--- src/rtl/stage_sequencer.sv ---
// rtl/stage_sequencer.sv - one-hot multi-stage sequencer with stall timeout, trap/interrupt op select, double-fault halt
// Optional retired-instruction counter enabled by defining RETIRED_COUNT_EN.
module stage_sequencer #(
  parameter int NUM_STAGES   = 7,
  parameter int FAULT_BITS   = 3,
  parameter int MAX_WAIT     = 15,
  parameter int TIMEOUT_CODE = 5,
  parameter int COUNT_BITS   = 32
) (
  input  logic                  clk,
  input  logic                  reset,
  input  logic                  stall,
  input  logic [NUM_STAGES-1:0] stage_skip,
  input  logic                  fault,
  input  logic [FAULT_BITS-1:0] fault_code,
  input  logic                  ext_int,
  input  logic                  sw_int,
  output logic [NUM_STAGES-1:0] stage_active,
  output logic [1:0]            control_op,
  output logic [FAULT_BITS-1:0] fault_num,
  output logic                  halted
`ifdef RETIRED_COUNT_EN
  ,
  output logic [COUNT_BITS-1:0] retired_count
`endif
);

  localparam int IDX_W  = (NUM_STAGES > 1) ? $clog2(NUM_STAGES) : 1;
  localparam int WAIT_W = $clog2(MAX_WAIT + 1);

  localparam logic [1:0] OP_TRAP   = 2'b00;
  localparam logic [1:0] OP_EXT    = 2'b01;
  localparam logic [1:0] OP_SW     = 2'b10;
  localparam logic [1:0] OP_NORMAL = 2'b11;

  typedef enum logic {RUN, HALT} state_t;

  state_t              state;
  logic [IDX_W-1:0]    stage_idx;
  logic [WAIT_W-1:0]   wait_cnt;
  logic [IDX_W-1:0]    next_idx;
  logic                wrap;
  logic                timeout;
  logic                eff_fault;
  logic [FAULT_BITS-1:0] eff_code;

  // Descending scan so the last hit is the smallest non-skipped stage above the current one.
  always_comb begin
    next_idx = '0;
    wrap     = 1'b1;
    for (int j = NUM_STAGES - 1; j >= 0; j--) begin
      if (j > int'(stage_idx) && !stage_skip[j]) begin
        next_idx = IDX_W'(j);
        wrap     = 1'b0;
      end
    end
  end

  assign timeout   = stall && (wait_cnt == WAIT_W'(MAX_WAIT));
  assign eff_fault = fault || timeout;
  assign eff_code  = fault ? fault_code : FAULT_BITS'(TIMEOUT_CODE);

  always_ff @(posedge clk) begin
    if (reset) begin
      state        <= RUN;
      stage_idx    <= '0;
      stage_active <= NUM_STAGES'(1);
      control_op   <= OP_NORMAL;
      fault_num    <= '0;
      halted       <= 1'b0;
      wait_cnt     <= '0;
`ifdef RETIRED_COUNT_EN
      retired_count <= '0;
`endif
    end else if (state == RUN) begin
      if (eff_fault) begin
        wait_cnt <= '0;
        if (control_op == OP_TRAP) begin
          state        <= HALT;
          halted       <= 1'b1;
          stage_active <= '0;
        end else begin
          stage_idx    <= '0;
          stage_active <= NUM_STAGES'(1);
          control_op   <= OP_TRAP;
          fault_num    <= eff_code;
        end
      end else if (stall) begin
        wait_cnt <= wait_cnt + WAIT_W'(1);
      end else begin
        wait_cnt     <= '0;
        stage_idx    <= next_idx;
        stage_active <= NUM_STAGES'(1) << next_idx;
        if (wrap) begin
          if (ext_int)     control_op <= OP_EXT;
          else if (sw_int) control_op <= OP_SW;
          else             control_op <= OP_NORMAL;
`ifdef RETIRED_COUNT_EN
          if (control_op == OP_NORMAL) retired_count <= retired_count + COUNT_BITS'(1);
`endif
        end
      end
    end
  end

  always @(posedge clk) begin
    if (!reset && state == RUN) assert ($onehot(stage_active));
  end

endmodule
--- config.mk ---
export PLATFORM = ihp-sg13g2
export DESIGN_NAME = stage_sequencer
export DESIGN_NICKNAME = d
export VERILOG_FILES = /design/src/rtl/stage_sequencer.sv
export SDC_FILE = /design/constraint.sdc
export NUM_CORES = 1
export LEC_CHECK = 0
export ABC_AREA = 1
export BUFFER_PORTS_ARGS = -buffer_cell sg13g2_buf_2
export CORE_UTILIZATION = 30
export CTS_CLUSTER_DIAMETER = 150
export DETAILED_ROUTE_END_ITERATION = 10
export GPL_ROUTABILITY_DRIVEN = 0
export PLACE_DENSITY_LB_ADDON = 0.1
export SYNTH_ARGS = -nofsm -noshare
export SYNTH_HDL_FRONTEND = slang
export SYNTH_SLANG_ARGS = --single-unit
--- constraint.sdc ---
create_clock -name clk -period 2.41 [get_ports clk]
set_input_delay 0.482 -clock clk [delete_from_list [all_inputs] [get_ports clk]]
set_output_delay 0.482 -clock clk [all_outputs]
set_load 0.05 [all_outputs]
==> run metrics, run 1 <==
status=finished, final reports clean; initial antenna violation count=0; endpoint type of the worst setup path=flop; clk root buf=buf_4; Post-Route Utilization=0.3871; synth warn=1; diode count=0; worst vdd ir=~3 mV; proportion of synthesized chip area in sequential cells=0.5067; Req. time, crit path=roughly 2.5 ns; area of placed instances=about 2400 µm²; max-fanout violation count=0; vias in the first global route=slightly above 1,000; most frequent cells in the layout=nand2_1 (31), buf_2 (27), dfrbpq_1 (21), tiehi (21), inv_1 (20); drt drc=0; DR WL/cell=18.81 µm; Detail Route Antenna Nets=0; Setup Crit Path Kind=primary input to flop; Vias=between 900 and 1,000; Clk Latency, worst-skew pair=approximately 0.19 ns; total wire length=3761 µm; share of cells above drive strength 1=0.2000; Slowest cell on crit path=nand2_1; fmax=around 820 MHz; Final min period=around 1.2 ns; hold_buf cts=0; worst path arrival time=around 1.3 ns; CTS tree=done; post-layout net count=215; Yosys cell types=20; post-synthesis cell count=around 150; final hold vios=0; Num CTS Buffers=5; #FFs+latches synth=21; critical register-to-register path startpoint=wait_cnt[0]; Initial Util=0.3134; Post-CTS Setup Repair Bufs=0; Tightest Hold Check Type=flop to flop; die area=13,750 µm²; slowest cell delay on critical path=around 0.19 ns; Mapped Area=slightly above 2000 µm²; Slew Limit Fails=0; largest net degree at the start of global routing=9; GRT Util Overall=0.04113; Area Growth Syn to Fin=23.50%; setup TNS=0 ns; worst slew pin tran=0.2037 ns; post-detail-place hpwl=3103 µm; leakage power=approximately 0.25 µW; Pre-Repair DR Iteration Count=4; post-cts resize count=0; min-delay src=stage_active[4]; Top FF cell, synth=dfrbpq_1; crit-path cells=buf_2 -> inv_1 -> nand3_1 -> nand2_2 -> nand2_1 -> inv_1 -> nand2_1 -> o21ai_1; Max Cap Viol=0; std cell rows=21; clock buffer depth=2; delay-heaviest family, CP=simple AND/OR/NAND/NOR gates; IO buf count=27; Worst slew margin=0.9188; drt initial violations=36; Vias/cell=between 4 and 5; Power Density=about 300 nW/µm²; htree depth=2; Fin Clk Skew=roughly 0.005 ns; core area=approximately 6500 µm²; Top Ports=29; Worst Setup SP=fault; Clk pin slew, worst setup/hold paths=0.04 ns; first-pass GRT wire length=around 6000 µm; Worst Path Buf+Inv=3; Horiz. Die Dim=between 100 and 150 µm; Worst setup SP type=primary input; crit-path max FO=6; Final Cycle Share=0.5054; total congestion overflow=0; Vert. Die Dim=~120 µm; Final Instance Area=between 2000 and 3000 µm²; Syn Area/Cell=14.00 µm²; RSZ-0062 raised after global routing=no; most common cell after layout, fill and taps aside=nand2_1; endpoints failing setup=0; # clock sinks=21; # Taps=0
-- routing by layer --
| layer | GRT usage | vias to the layer above | part of all wire | wire (µm) |
|---|---|---|---|---|
| Metal5 | 0 | - | 0 | 0 |
| Metal4 | 0 | 0 | 0.014 | 51 |
| Metal3 | 0.07150 | 10 | 0.48 | 1819 |
| Metal2 | 0.09578 | 407 | 0.50 | 1890 |
| Metal1 | - | 569 | - | - |
-- synth_stat cells (all sizes together) (2+ instances only) --
master / number / area [µm²]
nor3: 7 / 63.50
nand3b: 2 / 25.40
nor2b: 5 / 52.62
o21ai: 7 / 63.50
inv: 18 / 99.79
nand2b: 3 / 27.22
dfrbpq: 21 / 1029
nand3: 11 / 99.79
nor2: 19 / 137.9
nand2: 36 / 279.4
a21oi: 10 / 90.72
-- worst min-delay path, delay by kind of cell, from the launching register on --
family,cells,cell delay (ns)
flip-flops,1,0.18
AND/OR/NAND/NOR,2,0.08
-- final cells by class --
type,count,area [µm²]
sequential,21,1029
clock buffer,5,72.58
fill,452,3970
tie,21,152.4
clock inverter,3,16.33
timing repair buffer,28,252.2
inverter,18,99.79
multi-input combinational,104,885.4
-- stage by stage --
step | hold WS [ns] | cells | total power [µW] | worst slack [ns]
2_1_floorplan | 0.2788 | 165 | 567.4 | 1.234
3_3_place_gp | 0.2849 | 192 | 596.4 | 0.9703
3_5_place_dp | 0.2855 | 192 | 597.5 | 0.9808
4_1_cts | 0.3000 | 200 | 760.8 | 1.182
5_1_grt | 0.3084 | 200 | 790.9 | 1.036
6_report | 0.2951 | 200 | 751.2 | 1.192
-- sequential cells by signal (all words and copies together) (netlist names) --
| register | cells |
|---|---|
| stage_active | 7 |
| wait_cnt | 4 |
| fault_num | 3 |
| stage_idx | 3 |
| control_op | 2 |
| halted | 1 |
| state | 1 |
-- path summary, 6_finish.rpt --
check / cells after the start / slack, ns / end
hold / removal: 2 / 0.30 / stage_active[4]
setup reg to reg: 9 / 1.35 / stage_active[5]
hold reg to reg: 2 / 0.30 / stage_active[4]
setup / recovery: 8 / 1.19 / stage_active[5]
-- logic make-up after synthesis --
family                    Yosys count  synth area share
AOI/OAI and AO/OA                  18           0.08131
DFF                                21            0.5067
xor gates and xnor gates            1          0.007149
buffers and inverters              19           0.05362
other                               1          0.003575
and+or+nand+nor                    85            0.3476
-- report_power, final --
part           internal [µW]  switching, µW  total [µW]
Clock                   80.2           80.0         160
Combinational           31.8           63.7        95.5
Sequential               487           8.01         495
Power figures use the tool's default switching activity.
==> run 2: changes to the inputs <==
Clock period 2.41 ns to 1.05 ns, I/O delays scaled along.
==> run 2 against run 1 <==
Worst hold slack got worse by 0.13 ns. Utilization up 3.2 points. First-iteration DRC count decreased by 42%.
==> run metrics, run 2 (synthesized netlist as in run 1, its figures left out) <==
Worst slew margin=0.9349 (+0.01614); htree depth=2 (unchanged); Register-to-Register Setup Slack=0.07 ns (-1.28 ns); initial antenna violation count=0 (unchanged); Detail Route Antenna Nets=0 (unchanged); Power Density=648.4 nW/µm² (+120%); die area=13,750 µm² (unchanged); Detail Route Metal4 WL=59 µm (+16%); biggest regs=stage_active: 7 flops, wait_cnt: 4 flops; Max Cap Viol=0 (unchanged); Vias/cell=4.894 (-0.74%); std cell rows=21 (unchanged); # clock sinks=21 (unchanged); CTS tree=done; fmax=1015 MHz; Slew Limit Fails=0 (unchanged); most frequent cells in the layout=buf_2 (28), tiehi (21), inv_1 (19), nand2_1 (19); core area=6477 µm² (unchanged); RSZ-0062 raised after global routing=yes; first-pass GRT wire length=6343 µm (+3.9%); area of placed instances=2477 µm² (+2.4%); GRT Util Overall=0.04232 (+0.001190); WHS Path Cells=2 (unchanged); Worst setup SP type=flop; most common cell after layout, fill and taps aside=buf_2; critical register-to-register path startpoint=stage_idx[2]; Clk pin slew, worst setup/hold paths=0.04 ns (about the same); total wire length=4112 µm (+9.3%); worst vdd ir=7.464 mV (+150%); leakage power=0.2407 µW (-3.4%); endpoint type of the worst setup path=flop; worst path arrival time=1.05 ns (-0.23 ns); Pre-Repair DR Iteration Count=4 (unchanged); total congestion overflow=0 (unchanged); Largest register FFs=7 (unchanged); DR WL Metal3=1855 µm (+2.0%); Setup Crit Path Kind=flop to flop; max-fanout violation count=0 (unchanged); Initial Util=0.3134 (unchanged); clock buffer depth=2 (unchanged); Area Growth Syn to Fin=33.78%; share of cells above drive strength 1=0.3102 (+0.1102); hold_buf cts=0 (unchanged); drt initial violations=21 (-42%); drt drc=0 (unchanged); Vert. Die Dim=117.3 µm (unchanged); Req. time, crit path=1.11 ns (-1.36 ns); hold endpoint=state; diode count=0 (unchanged); DR top layer=Metal4; FILL cells=437 (-3.3%); # Taps=0 (unchanged); Num CTS Buffers=5 (unchanged); DR WL/cell=19.04 µm (+1.2%); Clk Latency, worst-skew pair=0.19 ns (about the same); min-delay src=reset; Final Instance Area=2716 µm² (+8.3%); final hold vios=0 (unchanged); vias in the first global route=1,073 (+5.6%); Horiz. Die Dim=117.3 µm (unchanged); crit-path max FO=7 (+1); Top Ports=29 (unchanged); clk root buf=buf_4; status=finished, final reports clean; RR Endpoint=stage_active[3]; final hold slack=0.1645 ns (-0.1306 ns); Tightest Hold Check Type=primary input to flop; worst slew pin tran=0.1632 ns (-0.04048 ns); r2r worst-path depth=7 (-2); setup TNS=0 ns (unchanged); post-layout net count=231 (+7.4%); largest net degree at the start of global routing=8 (-1); Vias=1,057 (+7.2%); post-detail-place hpwl=3252 µm (+4.8%); endpoints failing setup=0 (unchanged); IO buf count=27 (unchanged); Final min period=0.9848 ns; Fin Clk Skew=0.003794 ns (-0.001176 ns); Final Cycle Share=0.9379; wl on Metal2=2197 µm (+16%); Reg with most FFs=stage_active
[run 2: cell count changes in the layout (fill, tap and decap cells not counted), sizes merged]
cell  previous run  this run
buf             33        49
[run 2: layout make-up]
class	count	area (µm²)	area share
Sequential cell	21	1041	0.3834
Multi-Input combinational cell	104	961.6	0.3540
Timing Repair Buffer	44	370.1	0.1363
Tie cell	21	152.4	0.05611
Inverter	18	101.6	0.03741
Clock buffer	5	72.58	0.02672
Clock inverter	3	16.33	0.006012
[run 2: power by group]
group	switching, µW	total [µW]	internal, µW
clock	179	363	184
combinational	162	254	91.1
sequential	21.6	1140	1120
total	363	1760	1400
[run 2: per-stage QoR]
stage          cells  setup slack [ns]  total power [µW]    util
6_report         216           0.06523              1761  0.4193
5_1_grt          216          -0.04481              1844  0.4193
4_1_cts          208           0.01015              1749  0.3961
3_5_place_dp     200         -0.001940              1378  0.3824
3_3_place_gp     200           0.01543              1374  0.3824
2_1_floorplan    165            0.1106              1302       -
[run 2: what timing repair did]
item,CTS,global route
setup buffers,0,8
endpoints found under the setup margin,0,14
gates resized for setup,0,27
[run 2: worst max-delay path by stage]
stage / from / end / depth (start not counted)
after floorplan: control_op[1] / control_op[1] / 6
after global placement: stall / control_op[0] / 10
after detailed placement: stall / control_op[1] / 10
after CTS: stage_idx[2] / stage_active[4] / 8
after global routing: stage_idx[2] / stage_active[3] / 7
final: stage_idx[2] / stage_active[3] / 7
[run 2: worst max-delay path, cell delays in order, from the launching register on]
cell and delay, ns:
dfrbpq_2 0.23, nand2_2 0.04, nand3_1 0.15, o21ai_1 0.15, nand2_2 0.10, nor2b_1 0.06
nand3_1 0.09, o21ai_1 0.05
[run 2: layer usage]
metal / vias up / global-route usage
Metal3: 12 / 0.07254
Metal4: 0 / 0
Metal1: 600 / -
Metal2: 445 / 0.09993
Metal5: - / 0
